## src/rtl/sha_pkg.sv

```systemverilog
// Shared definitions for the SHA-256 header message loader: FSM states and padding constants.
package sha_pkg;

    typedef enum logic [1:0] {
        ST_IDLE = 2'd0,
        ST_REQ  = 2'd1,
        ST_EMIT = 2'd2,
        ST_PAD  = 2'd3
    } loader_state_e;

    localparam logic [31:0] PAD_WORD        = 32'h8000_0000;
    localparam int unsigned HDR_LEN_BITS    = 640;
    localparam int unsigned WORDS_PER_BLOCK = 16;
    localparam logic [4:0]  LAST_WORD       = 5'd31;

    // Padding content for message words 20..31 of an 80-byte message.
    function automatic logic [31:0] pad_word(input logic [4:0] idx);
        if (idx == 5'd20) begin
            return PAD_WORD;
        end else if (idx == LAST_WORD) begin
            return 32'(HDR_LEN_BITS);
        end
        return 32'h0;
    endfunction

endpackage

```

## src/rtl/sha_sync_edge.sv

```systemverilog
// Multi-flop synchronizer for an asynchronous strobe, with a one-cycle rising-edge pulse.
module sha_sync_edge #(
    parameter int SYNC_STAGES = 2
) (
    input  logic clk,
    input  logic rst_n,
    input  logic i_async,
    output logic o_level,
    output logic o_rise
);

    logic [SYNC_STAGES-1:0] r_sync;
    logic                   r_prev;

    always_ff @(posedge clk or negedge rst_n) begin
        if (!rst_n) begin
            r_sync <= '0;
            r_prev <= 1'b0;
        end else begin
            r_sync <= {r_sync[SYNC_STAGES-2:0], i_async};
            r_prev <= r_sync[SYNC_STAGES-1];
        end
    end

    assign o_level = r_sync[SYNC_STAGES-1];
    assign o_rise  = r_sync[SYNC_STAGES-1] & ~r_prev;

endmodule

```

## src/rtl/sha_msg_loader.sv

```systemverilog
// Loads an 80-byte header from a byte-wide async host and emits two padded SHA-256 blocks.
// Optional LOADER_NONCE_EN: only 76 bytes are requested and word 19 comes from i_nonce.
module sha_msg_loader
    import sha_pkg::*;
#(
    parameter int SYNC_STAGES = 2,
    parameter int HDR_BYTES   = 80
) (
    input  logic        clk,
    input  logic        rst_n,
    input  logic        i_start,
    input  logic [7:0]  i_data_in,
    input  logic        i_rdy,
`ifdef LOADER_NONCE_EN
    input  logic [31:0] i_nonce,
`endif
    output logic        o_rq,
    output logic [31:0] o_word_out,
    output logic        o_word_valid,
    input  logic        i_word_ready,
    output logic [3:0]  o_word_idx,
    output logic        o_block_last,
    output logic        o_busy
);

`ifdef LOADER_NONCE_EN
    localparam int REQ_BYTES = HDR_BYTES - 4;
`else
    localparam int REQ_BYTES = HDR_BYTES;
`endif
    localparam logic [6:0] REQ_BYTES_C   = 7'(REQ_BYTES);
    localparam logic [4:0] LAST_REQ_WORD = 5'(REQ_BYTES / 4 - 1);

    loader_state_e r_state;
    logic [6:0]    r_bcnt;
    logic [4:0]    r_wcnt;
    logic [31:0]   r_word;
    logic          r_valid;
    logic          r_rq;
    logic          r_busy;
    logic          r_pend;
    logic          w_rdy_lvl;
    logic          w_rdy_rise;
    logic          w_xfer;

    sha_sync_edge #(
        .SYNC_STAGES(SYNC_STAGES)
    ) u_rdy_sync (
        .clk     (clk),
        .rst_n   (rst_n),
        .i_async (i_rdy),
        .o_level (w_rdy_lvl),
        .o_rise  (w_rdy_rise)
    );

    assign w_xfer = r_valid & i_word_ready;

    always_ff @(posedge clk or negedge rst_n) begin
        if (!rst_n) begin
            r_state <= ST_IDLE;
            r_bcnt  <= '0;
            r_wcnt  <= '0;
            r_word  <= '0;
            r_valid <= 1'b0;
            r_rq    <= 1'b0;
            r_busy  <= 1'b0;
            r_pend  <= 1'b0;
        end else begin
            unique case (r_state)
                ST_IDLE: begin
                    if (i_start) begin
                        r_state <= ST_REQ;
                        r_busy  <= 1'b1;
                        r_bcnt  <= '0;
                        r_wcnt  <= '0;
                        r_pend  <= 1'b0;
                        r_rq    <= ~w_rdy_lvl;
                    end
                end
                ST_REQ: begin
                    // Capture lands one cycle after the detected edge; rq drops on capture.
                    if (r_pend) begin
                        r_pend <= 1'b0;
                        r_rq   <= 1'b0;
                        r_word <= {r_word[23:0], i_data_in};
                        if (r_bcnt != REQ_BYTES_C) begin
                            r_bcnt <= r_bcnt + 7'd1;
                        end
                        if (r_bcnt[1:0] == 2'd3) begin
                            r_state <= ST_EMIT;
                            r_valid <= 1'b1;
                        end
                    end else if (w_rdy_rise && r_rq) begin
                        r_pend <= 1'b1;
                    end else if (!r_rq && !w_rdy_lvl) begin
                        r_rq <= 1'b1;
                    end
                end
                ST_EMIT: begin
                    if (w_xfer) begin
                        r_wcnt <= r_wcnt + 5'd1;
                        if (r_wcnt < LAST_REQ_WORD) begin
                            r_state <= ST_REQ;
                            r_valid <= 1'b0;
                            r_rq    <= ~w_rdy_lvl;
`ifdef LOADER_NONCE_EN
                        end else if (r_wcnt == LAST_REQ_WORD) begin
                            r_word <= i_nonce;
`endif
                        end else begin
                            r_state <= ST_PAD;
                            r_word  <= PAD_WORD;
                        end
                    end
                end
                ST_PAD: begin
                    if (w_xfer) begin
                        if (r_wcnt == LAST_WORD) begin
                            r_state <= ST_IDLE;
                            r_valid <= 1'b0;
                            r_busy  <= 1'b0;
                            r_wcnt  <= '0;
                        end else begin
                            r_wcnt <= r_wcnt + 5'd1;
                            r_word <= pad_word(r_wcnt + 5'd1);
                        end
                    end
                end
                default: r_state <= ST_IDLE;
            endcase
        end
    end

    assign o_rq         = r_rq;
    assign o_word_out   = r_word;
    assign o_word_valid = r_valid;
    assign o_word_idx   = r_wcnt[3:0];
    assign o_block_last = r_valid && (r_wcnt == LAST_WORD);
    assign o_busy       = r_busy;

endmodule
```

## config.mk

```make
export PLATFORM = ihp-sg13g2
export DESIGN_NAME = sha_msg_loader
export DESIGN_NICKNAME = d
export VERILOG_FILES = /design/src/rtl/sha_pkg.sv /design/src/rtl/sha_sync_edge.sv /design/src/rtl/sha_msg_loader.sv
export SDC_FILE = /design/constraint.sdc
export NUM_CORES = 1
export LEC_CHECK = 0
export ABC_CLOCK_PERIOD_IN_PS = 1200
export BUFFER_PORTS_ARGS = -buffer_cell sg13g2_buf_2
export CORE_MARGIN = 20
export CORE_UTILIZATION = 49
export CTS_CLUSTER_SIZE = 4
export DETAILED_ROUTE_END_ITERATION = 10
export PLACE_DENSITY = 0.88
export SETUP_SLACK_MARGIN = 0.5
export SYNTH_ARGS = -nofsm -noshare
export SYNTH_HDL_FRONTEND = slang
export SYNTH_HIERARCHICAL = 1
export SYNTH_SLANG_ARGS = --single-unit
```

## constraint.sdc

```tcl
create_clock -name clk -period 1.2 [get_ports clk]
set_input_delay 0.24 -clock clk [delete_from_list [all_inputs] [get_ports clk]]
set_output_delay 0.24 -clock clk [all_outputs]
set_load 0.005 [all_outputs]
```

---- After elaboration in Yosys (flattened, before gate mapping) ----
Index checks and enable logic that the tools add are counted.
word-level totals
  bits in registers ....................... 53
  bits of input ports ..................... 13
  output and inout port bits .............. 40
operators by class
  $add $sub $neg .......................... 2
  magnitude comparators ................... 1
  eq/ne operators ......................... 20
  muxes and demuxes ....................... 51
  bitwise gates (word level) .............. 4
  reductions and logical operators ........ 19
operator list
  cell                   count
  $mux W32               8
  $pmux W32 S3           1
  $mux W1                21
  $mux W7                3
  $mux W5                4
  $ne A2 B2 Y1 const B   10
  $reduce_and A6 Y1      3
  $eq A5 B5 Y1 const B   3
  $pmux W5 S3            1
  $mux W2                7
  $pmux W7 S2            1
  $reduce_and A4 Y1      3
  $reduce_bool A3 Y1     3
  $pmux W2 S4            1
  $add A7 B1 Y7 const B  1
  $ne A7 B7 Y1 const B   1
  $reduce_and A7 Y1      1
  $eq A2 B2 Y1 const B   3
  $ne A3 B3 Y1 const B   2
  $pmux W1 S3            2
  $add A5 B1 Y5 const B  1
  $lt A5 B5 Y1 const B   1
  $pmux W1 S2            2
  $reduce_bool A2 Y1     2
  7 further kinds        12

---- Logic depth before layout (Yosys ltp) ----
Gate-level depths: netlist of the first run.
  depth after elaboration ................. 11
  gate-level depth with buffers ........... 7

---- Modules after synthesis ----
The synthesis of the first run kept the hierarchy.
modules (own cells, without submodules)
  module          times used  cells each  area an instance (um^2)  sequential area each (um^2)
  sha_msg_loader  1           232         4332.5                   2449.4
  sha_sync_edge   1           4           159.7                    147.0

---- Least setup slack after synthesis of the first run ----
Ideal clock, no wire load.
  kind .................................... register to register
  start ................................... register r_state[0]
  end ..................................... register r_word[31] (netlist: o_word_out[31])
  arrival time ............................ 0.991 ns
  data required time ...................... 1.078 ns
  slack ................................... 0.087 ns
  cell stages (with the launch flop) ...... 8
  path buffers ............................ 2
  period minus slack after synthesis ...... 1.113 ns
  cell sequence ........................... dfrbpq_1 -> buf_8 -> and4_1 -> and2_2 -> a21oi_2 -> a21oi_2 -> buf_8 -> mux2_1
between the ends
  cells in the longest elaborated chain, start to end .. 3
  elaborated cells on any way between the ends .. 11
  classes of those cells .................. 8 x eq/ne; 1 x mux; 2 x reduce/logical
RTL lines
  what                                                                 line                   source
  start: declaration                                                   sha_msg_loader.sv:34   loader_state_e r_state;
  start signal: assignment                                             sha_msg_loader.sv:60   r_state <= ST_IDLE;
  start signal: assignment                                             sha_msg_loader.sv:72   r_state <= ST_REQ;
  start signal: assignment                                             sha_msg_loader.sv:90   r_state <= ST_EMIT;
  $eq A2 B2 Y1 / $eq A2 B1 Y1 (equally long branches)                  sha_msg_loader.sv:69   unique case (r_state)
  $ne A2 B2 Y1 (no line) / $reduce_bool A3 Y1 (equally long branches)  --
  $reduce_and A6 Y1 (no line)                                          --
  end signal: assignment                                               sha_msg_loader.sv:85   r_word <= {r_word[23:0], i_data_in};
  end signal: assignment                                               sha_msg_loader.sv:125  r_word <= pad_word(r_wcnt + 5'd1);
  end: declaration                                                     sha_msg_loader.sv:37   logic [31:0] r_word;
Several ways; a longest one is shown, not always the timed one.
A chain may end at the register's enable or synchronous reset.

---- Final worst setup path of the first run ----
  start ................................... register r_wcnt[3]
  end ..................................... register r_rq (netlist: o_rq)
between the ends
  cells in the longest elaborated chain, start to end .. 3
RTL lines
  what                         line                   source
  start: declaration           sha_msg_loader.sv:36   logic [4:0] r_wcnt;
  start signal: assignment     sha_msg_loader.sv:101  r_wcnt <= r_wcnt + 5'd1;
  start signal: assignment     sha_msg_loader.sv:124  r_wcnt <= r_wcnt + 5'd1;
  $lt A5 B5 Y1                 sha_msg_loader.sv:102  if (r_wcnt < LAST_REQ_WORD) begin
  $ne A2 B2 Y1 (no line)       --
  $reduce_and A6 Y1 (no line)  --
  end signal: assignment       sha_msg_loader.sv:77   r_rq <= ~w_rdy_lvl;
  end signal: assignment       sha_msg_loader.sv:105  r_rq <= ~w_rdy_lvl;
  end: declaration             sha_msg_loader.sv:39   logic r_rq;
Every way passes these cells.

==> results of run 1 <==
==> Yosys cell counts <==
cell type,number
dfrbpq_1,53
and2_1,33
a21o_1,32
o21ai_1,14
inv_1,13
nand2_1,13
nor2_1,12
buf_1,8
mux2_1,8
a22oi_1,7
nand3_1,6
buf_8,4
nor3_1,4
a21oi_1,3
and4_1,3
nand2b_1,3
or2_1,3
xor2_1,3
a21oi_2,2
and3_1,2
nand3b_1,2
and2_2,1
buf_4,1
inv_2,1
nand4_1,1
nor2b_2,1
nor3_2,1
nor4_1,1
xnor2_1,1
==> registers in the layout, summed over array words and instances, names as in the netlist <==
register and flops:
r_pend 1, r_state 2, r_bcnt 7, o_busy 1
u_rdy_sync/r_prev 1, u_rdy_sync/r_sync 2, o_word_valid 1, r_wcnt 5
o_rq 1, o_word_out 32
==> kinds of logic after synthesis <==
| kind of cell | after synthesis | share of synthesized area [%] |
|---|---|---|
| AND/OR/NAND/NOR | 86 | 17.4 |
| buffers and inverters | 27 | 5.45 |
| XOR/XNOR | 4 | 1.29 |
| AO/OA/AOI/OAI | 58 | 14.8 |
| flip-flops | 53 | 57.8 |
| multiplexers | 8 | 3.23 |
==> critical path: stages, from the launching register on <==
cell      delay [ns]
dfrbpq_2        0.21
or2_1           0.13
o21ai_1         0.14
buf_1           0.10
buf_1           0.06
buf_1           0.07
and2_1          0.13
a22oi_1         0.11
mux2_1          0.16
==> layer usage <==
layer | wire length (um) | up-vias | GRT usage [%]
Metal1 | - | 1197 | -
Metal2 | 6770 | 1314 | 23.1
Metal3 | 5110 | 200 | 10.9
Metal4 | 1530 | 2 | 0.182
Metal5 | 0 | - | 0
==> area by class of cell <==
cell class / instances / area, um^2 / share of cell area, %
flip-flops and latches: 53 / 2650 / 40.2
clock buffers: 13 / 160 / 2.42
multi-input cells: 156 / 1720 / 26.0
repair buffers: 177 / 1970 / 29.8
clock inverters: 3 / 16.3 / 0.247
inverters: 14 / 83.5 / 1.26
==> path summary, 6_finish.rpt <==
| kind | cells past startpoint | endpoint | slack [ns] |
|---|---|---|---|
| hold reg to reg | 0 | u_rdy_sync/r_sync[1] | 0.21 |
| setup / recovery | 8 | o_rq | -0.02 |
| max in group asynchronous | 3 | o_busy | 0.62 |
| min in group asynchronous | 1 | o_word_out[26] | 0.19 |
| hold / removal | 1 | u_rdy_sync/r_sync[0] | 0.08 |
| setup reg to reg | 8 | o_rq | -0.02 |
==> power groups by stage <==
| stage | clock [mW] | sequential [mW] | combinational (mW) |
|---|---|---|---|
| 5_1_grt | 0.814 | 3.56 | 3.09 |
| 3_3_place_gp | 0 | 3.49 | 1.40 |
| 6_report | 0.761 | 3.53 | 2.92 |
| 3_5_place_dp | 0 | 3.52 | 1.44 |
| 4_1_cts | 0.717 | 3.47 | 2.31 |
| 2_1_floorplan | 0 | 3.44 | 0.884 |
==> per-stage QoR <==
stage / power [mW] / hold WS (ns) / setup TNS, ns / utilization (%)
finish: 7.22 / 0.0826 / -0.126 / 76.2
global route: 7.47 / 0.0550 / -0.952 / 76.2
CTS: 6.49 / 0.0794 / 0 / 71.1
detailed placement: 4.96 / 0.184 / 0 / 58.3
global placement: 4.89 / 0.184 / 0 / 58.3
floorplan: 4.32 / 0.184 / 0 / -
==> repair_timing <==
action | 4_1_cts | 5_1_grt
pin swaps | 18 | 9
setup endpoints to repair | 90 | 90
setup buffers | 67 | 33
gates resized for setup | 77 | 30
gates cloned | 0 | 0
==> results.ini, run 1 <==
[final_layout]
syn_to_final_growth_pct = 47.0
drive_above_1_share_pct = 37.7
final_cell_mix = buf_1, buf_2, a21o_1, dfrbpq_2, and2_1
finalNetCount = 424
stdcell_count = 416
num_antenna_cells = 0
layout_commonest_cell = buf_1
finalInstanceArea_mm2 = 0.00660
nFillCells = 297

[placement]
dp.cells = 300
place_ws_ns = 0.0491
place_area_mm2 = 0.00505
dpl.hpwl_um = 6230
io_buffers = 52
gp_congestion = 0.487

[synthesis]
synth.area.top_cells = dfrbpq_1, a21o_1, and2_1
ys_types = 29
yosysTopAreaCell = dfrbpq_1
synthCells = 236
synth_top_area_share_pct = 57.8
syn_area_per_cell_um2 = 19.0
yosysWarnings = 4
syn_area_mm2 = 0.00449
ys_seq_area_share_pct = 57.8
synth_seq_cells = 53
syn_nets = 249

[clock_network]
clkSinkCount = 53
htree_levels = 3
clock_latency_ns = 0.25
cts_max_path_buffers = 2
cts-root-buf = buf_4
cts_tree = done
clk_pin_slew_ns = 0.06
hold_buffers = 0
cts_buffers = 9

[floorplan]
start_util_pct = 51.8
n_tap_cell = 0
die-width_um = 136
num_rows = 24
die_h_um = 136
core_area_mm2 = 0.00867
die-area_mm2 = 0.0184
ioPinCount = 53

[worst_setup_path]
endpoint_kind = flop
worstPathArrival_ns = 1.35
crit_required_ns = 1.33
timing.rr.start = r_wcnt[3]
startpoint_type = flop
crit_start = r_wcnt[3]
crit_fanout = 4
crit_type = reg2reg

[run_status]
status = finished, violations left
violations = setup timing

[pwr]
p_per_area_mw_per_mm2 = 1090
combPwrFrac_pct = 40.5
p_int_mw = 5.26
p_leak_nw = 201
vdd_drop_max_mv = 10.8
pwr-share-seq_pct = 48.9
net-switching-power_mw = 1.96
p_sw_share_pct = 27.1
clkPwrFrac_pct = 10.5

[detailed_routing]
firstDrtPassIters = 4
wirelength_um = 13400
num_vias = 2713
drtIter0Drc = 319
drcViolationCount = 0
ant_nets = 0
via_per_inst = 6.52
avgRoutedWirePerCell_um = 32.3

[global_route]
grt_max_degree = 9
first_global_vias = 2413
antenna_found_initial = 0
grt_use_total_pct = 8.16
gr-total-overflow = 0
grt_pass1_wl_um = 16500

[sta]
relSlewSlack_pct = 92.8
finalCritPeriodShare_pct = 102
hold_viol_final = 0
fin_ws_ns = -0.0238
fmax_mhz = 817
clock_skew_ns = 0.0144
drv_fanout = 0
setup_violations = 13
tightest_slew_ns = 0.181
maxSlewViolCount = 0
min_period_ns = 1.22
rsz0062_at_grt = true

[worst_hold_path]
hold_class = in2reg
hold_start = i_rdy

[flow_run]
cap_violations = 0

No activity file was read; power rests on OpenSTA's default activity.
==> run 2, diff against run 1 <==
==> constraint.sdc (replaced) <==
create_clock -name clk -period 1.2 [get_ports clk]
set_input_delay 0.18 -clock clk [delete_from_list [all_inputs] [get_ports clk]]
set_output_delay 0.18 -clock clk [all_outputs]
set_load 0.005 [all_outputs]
==> results.ini, run 2 (synthesis gave the netlist of run 1 again) <==
[worst_setup_path]
worstPathArrival_ns = 1.30  ; was 1.35 ns
endpoint_kind = flop  ; unchanged
crit_required_ns = 1.32  ; was 1.33 ns
crit_start = r_state[0]  ; was r_wcnt[3]
timing.rr.start = r_state[0]  ; was r_wcnt[3]
startpoint_type = flop  ; unchanged
crit_type = reg2reg  ; unchanged
crit_fanout = 5  ; was 4

[final_layout]
syn_to_final_growth_pct = 41.9  ; was 47.0%
seq_area_mm2 = 0.00266  ; was 0.00265 mm^2
num_antenna_cells = 0  ; unchanged
final_cell_mix = buf_1, buf_2, dfrbpq_2  ; was buf_1, buf_2, a21o_1, dfrbpq_2, and2_1
layout_commonest_cell = buf_1  ; unchanged
stdcell_count = 392  ; was 416
drive_above_1_share_pct = 37.5  ; was 37.7%
multi_input_area_mm2 = 0.00171  ; was 0.00172 mm^2
nFillCells = 306  ; was 297
largest_reg_flops = 32  ; unchanged
finalInstanceArea_mm2 = 0.00637  ; was 0.00660 mm^2
finalNetCount = 400  ; was 424

[floorplan]
die-area_mm2 = 0.0184  ; unchanged
start_util_pct = 51.8  ; unchanged
num_rows = 24  ; unchanged
n_tap_cell = 0  ; unchanged
die-width_um = 136  ; unchanged
ioPinCount = 53  ; unchanged
core_area_mm2 = 0.00867  ; unchanged
die_h_um = 136  ; unchanged

[pwr]
net-switching-power_mw = 1.76  ; was 1.96 mW
pwr-share-seq_pct = 51.4  ; was 48.9%
clkPwrFrac_pct = 10.7  ; was 10.5%
p_int_mw = 5.09  ; was 5.26 mW
p_per_area_mw_per_mm2 = 1070  ; was 1090 mW/mm^2
p_leak_nw = 211  ; was 201 nW
combPwrFrac_pct = 37.9  ; was 40.5%
p_sw_share_pct = 25.7  ; was 27.1%
p_total_mw = 6.85  ; was 7.22 mW
vdd_drop_max_mv = 9.73  ; was 10.8 mV

[run_status]
status = completed  ; was finished, violations left

[clock_network]
cts-root-buf = buf_4  ; unchanged
clk_pin_slew_ns = 0.06  ; about the same
cts_tree = done  ; unchanged
clkSinkCount = 53  ; unchanged
htree_levels = 3  ; unchanged
clock_latency_ns = 0.24  ; was 0.25 ns
cts_max_path_buffers = 2  ; unchanged
cts_buffers = 9  ; unchanged

[placement]
dp.cells = 303  ; was 300
place_area_mm2 = 0.00506  ; was 0.00505 mm^2
dpl.hpwl_um = 6360  ; was 6230 um
gp_congestion = 0.487  ; about the same
io_buffers = 52  ; unchanged

[sta]
maxSlewViolCount = 0  ; unchanged
relSlewSlack_pct = 89.8  ; was 92.8%
fmax_mhz = 848  ; was 817 MHz
min_period_ns = 1.18  ; was 1.22 ns
tightest_slew_ns = 0.256  ; was 0.181 ns
rsz0062_at_grt = true  ; unchanged
finalCritPeriodShare_pct = 98.3  ; was 102%
clock_skew_ns = 0.00785  ; was 0.0144 ns
drv_fanout = 0  ; unchanged
setup_violations = 0  ; was 13
hold_viol_final = 0  ; unchanged

[global_route]
grt_use_metal3_pct = 9.75  ; was 10.9%
grt_pass1_wl_um = 14900  ; was 16500 um
grtUsagemetal2_pct = 20.7  ; was 23.1%
first_global_vias = 2132  ; was 2413
grt.busiest_layer = Metal2  ; unchanged
antenna_found_initial = 0  ; unchanged
grt_max_degree = 9  ; unchanged
gr-usage-metal4_pct = 0.675  ; was 0.182%
grt_use_total_pct = 7.41  ; was 8.16%
gr-total-overflow = 0  ; unchanged

[detailed_routing]
avgRoutedWirePerCell_um = 29.8  ; was 32.3 um
via_per_inst = 6.44  ; was 6.52
num_vias = 2523  ; was 2713
firstDrtPassIters = 4  ; unchanged
ant_nets = 0  ; unchanged
drtIter0Drc = 214  ; was 319
drcViolationCount = 0  ; unchanged
wirelength_um = 11700  ; was 13400 um

[worst_hold_path]
hold_class = in2async  ; was in2reg

[flow_run]
cap_violations = 0  ; unchanged

-- run 2: cell count changes in the layout (fill, tap and decap cells not counted), sizes merged --
cell         change
buf             -25
dlygate4sd3      +1
-- run 2: power by group through the flow --
stage / combinational [mW] / clock (mW) / sequential, mW
finish: 2.59 / 0.731 / 3.52
detailed placement: 1.46 / 0 / 3.49
floorplan: 0.884 / 0 / 3.44
global route: 2.76 / 0.799 / 3.55
CTS: 2.05 / 0.717 / 3.48
global placement: 1.41 / 0 / 3.47
-- run 2: repair_timing --
| action | CTS | global route |
|---|---|---|
| pin swaps | 8 | 17 |
| setup endpoints to repair | 85 | 90 |
| hold endpoints to repair | 0 | 1 |
| setup buffers | 38 | 34 |
| resized for setup | 68 | 30 |
| hold buffers | 0 | 1 |
-- run 2: worst paths after layout --
path,to,cells after the start,slack (ns)
worst max-delay path,o_word_out[8],7,0.02
worst min-delay path,o_word_out[26],1,0.15
worst max register to register,o_word_out[8],7,0.02
worst min register to register,u_rdy_sync/r_sync[1],0,0.20
max in group asynchronous,o_word_out[7],3,0.67
min in group clk,o_word_out[5],3,0.17
-- run 2: critical path, cell delays in order, from the launching register on --
cell and delay, ns:
dfrbpq_2 0.24, and4_1 0.19, and2_2 0.15, a21oi_2 0.05, a21oi_2 0.12, buf_8 0.12
buf_16 0.07, a21o_1 0.10
-- run 2: cell type report --
type                    count  share of cell area, %
flip-flops and latches     53                   41.8
repair buffers            153                   27.4
multi-input cells         156                   26.9
clock buffers              13                   2.50
inverters                  14                   1.25
clock inverters             3                  0.256
-- run 2: metal layers --
layer / share of wire, % / wire length [um]
Metal5: 0.20 / 23
Metal4: 10 / 1180
Metal3: 37 / 4340
Metal2: 53 / 6140
-- run 2: through the flow --
stage               utilization [%]  hold WS, ns  TNS [ns]  setup WS, ns
floorplan                         -        0.184         0        0.0966
global placement               58.4        0.185         0         0.106
detailed placement             58.4        0.187         0        0.0352
CTS                            67.8       0.0176         0         0.114
global route                   73.6        0.121    -0.156       -0.0224
finish                         73.6        0.148         0        0.0201
==> run 3, diff against run 2 <==
--- a/config.mk
+++ b/config.mk
@@ -12,7 +12,6 @@
 export CTS_CLUSTER_SIZE = 4
 export DETAILED_ROUTE_END_ITERATION = 10
 export PLACE_DENSITY = 0.88
-export SETUP_SLACK_MARGIN = 0.5
 export SYNTH_ARGS = -nofsm -noshare
 export SYNTH_HDL_FRONTEND = slang
 export SYNTH_HIERARCHICAL = 1
==> results.ini, run 3 (synthesis gave the netlist of run 1 again) <==
[run_status]
status = completed  ; unchanged

[placement]
gp_congestion = 0.486  ; was 0.487
dpl.hpwl_um = 6610  ; was 6360 um
place_area_mm2 = 0.00507  ; was 0.00506 mm^2
dp.cells = 309  ; was 303
io_buffers = 52  ; unchanged

[pwr]
p_total_mw = 5.60  ; was 6.85 mW
vdd_drop_max_mv = 7.13  ; was 9.73 mV
p_leak_nw = 242  ; was 211 nW
p_per_area_mw_per_mm2 = 1060  ; was 1070 mW/mm^2

[clock_network]
cts_buffers = 9  ; unchanged
cts_max_path_buffers = 2  ; unchanged
htree_levels = 3  ; unchanged
clkSinkCount = 53  ; unchanged
clk_pin_slew_ns = 0.05  ; was 0.06 ns
hold_buffers = 0  ; unchanged
clock_latency_ns = 0.23  ; was 0.24 ns
cts-root-buf = buf_4  ; unchanged
cts_tree = done  ; unchanged

[flow_run]
cap_violations = 0  ; unchanged

[floorplan]
n_tap_cell = 0  ; unchanged
die-area_mm2 = 0.0184  ; unchanged
start_util_pct = 51.8  ; unchanged
die_h_um = 136  ; unchanged
core_area_mm2 = 0.00867  ; unchanged
num_rows = 24  ; unchanged
die-width_um = 136  ; unchanged
ioPinCount = 53  ; unchanged

[sta]
clock_skew_ns = 0.00572  ; was 0.00785 ns
hold_viol_final = 0  ; unchanged
tightest_slew_ns = 0.235  ; was 0.256 ns
setup_violations = 0  ; unchanged
min_period_ns = 1.13  ; was 1.18 ns
tns_ns = 0  ; unchanged
finalCritPeriodShare_pct = 94.5  ; was 98.3%
relSlewSlack_pct = 90.6  ; was 89.8%
drv_fanout = 0  ; unchanged
maxSlewViolCount = 0  ; unchanged
fmax_mhz = 882  ; was 848 MHz

[detailed_routing]
drcViolationCount = 0  ; unchanged
via_per_inst = 6.02  ; was 6.44
ant_nets = 0  ; unchanged
avgRoutedWirePerCell_um = 25.9  ; was 29.8 um
num_vias = 1964  ; was 2523
drtIter0Drc = 96  ; was 214
firstDrtPassIters = 4  ; unchanged
wirelength_um = 8450  ; was 11700 um

[worst_setup_path]
crit_required_ns = 1.02  ; was 1.32 ns
worstPathArrival_ns = 0.95  ; was 1.30 ns
startpoint_type = flop  ; unchanged
crit_fanout = 5  ; unchanged
crit_type = reg2out  ; was reg2reg
endpoint_kind = output port  ; was flop

[global_route]
first_global_vias = 1997  ; was 2132
grt_max_degree = 9  ; unchanged
gr-total-overflow = 0  ; unchanged
antenna_found_initial = 0  ; unchanged
grt_pass1_wl_um = 13000  ; was 14900 um
grt_use_total_pct = 6.40  ; was 7.41%

[final_layout]
drive_above_1_share_pct = 26.1  ; was 37.5%
finalInstanceArea_mm2 = 0.00528  ; was 0.00637 mm^2
num_antenna_cells = 0  ; unchanged
largest_reg_flops = 32  ; unchanged
finalNetCount = 338  ; was 400
layout_commonest_cell = buf_2  ; was buf_1
syn_to_final_growth_pct = 17.5  ; was 41.9%
final_cell_mix = buf_2, dfrbpq_1, and2_1  ; was buf_1, buf_2, dfrbpq_2
stdcell_count = 326  ; was 392

[worst_hold_path]
hold_class = in2reg  ; was in2async

## run 3: stage by stage
step	setup WS [ns]	util, %	hold slack [ns]
2_1_floorplan	0.0873	-	0.184
3_3_place_gp	0.114	58.5	0.185
3_5_place_dp	0.0642	58.5	0.191
4_1_cts	0.0213	60.2	0.0232
5_1_grt	-0.0153	60.9	0.00290
6_report	0.0666	60.9	0.0323
## run 3: what timing repair did
action / CTS / global route
resized for setup: 0 / 10
setup buffers: 0 / 5
setup endpoints to repair: 0 / 26
## run 3: critical path, stage by stage (launching register included)
cell and delay, ns:
dfrbpq_1 0.21, buf_1 0.13, and4_1 0.17, and3_1 0.13, buf_2 0.07
## run 3: path summary, 6_finish.rpt
check	cells past startpoint	endpoint	slack, ns	from
max reg2reg	7	o_word_out[14]	0.08	r_wcnt[2]
min in group asynchronous	1	o_word_out[9]	0.18	rst_n
min reg2reg	0	u_rdy_sync/r_sync[1]	0.20	u_rdy_sync/r_sync[0]
min	1	u_rdy_sync/r_sync[0]	0.03	i_rdy
max	4	o_block_last	0.07	r_wcnt[2]
max in group asynchronous	3	r_bcnt[2]	0.66	rst_n
## run 3: area by class of cell
type                    instances  area (um^2)
fillers                       445         3390
flip-flops and latches         53         2600
multi-input cells             156         1650
repair buffers                 91          806
clock buffers                   9          131
inverters                      14         78.0
clock inverters                 3         16.3
## run 3: routing by layer
layer / global-route usage (%) / wire, um / up-vias / share of wire [%]
Metal1: - / - / 1019 / -
Metal2: 17.9 / 4800 / 900 / 57
Metal3: 8.79 / 3420 / 45 / 40
Metal4: 0 / 231 / 0 / 2.7
Metal5: 0 / 0 / - / 0
## run 3: power by group
part / internal (mW) / total, mW / switching, mW
combinational: 0.804 / 1.51 / 0.707
clock: 0.284 / 0.646 / 0.362
sequential: 3.17 / 3.44 / 0.272
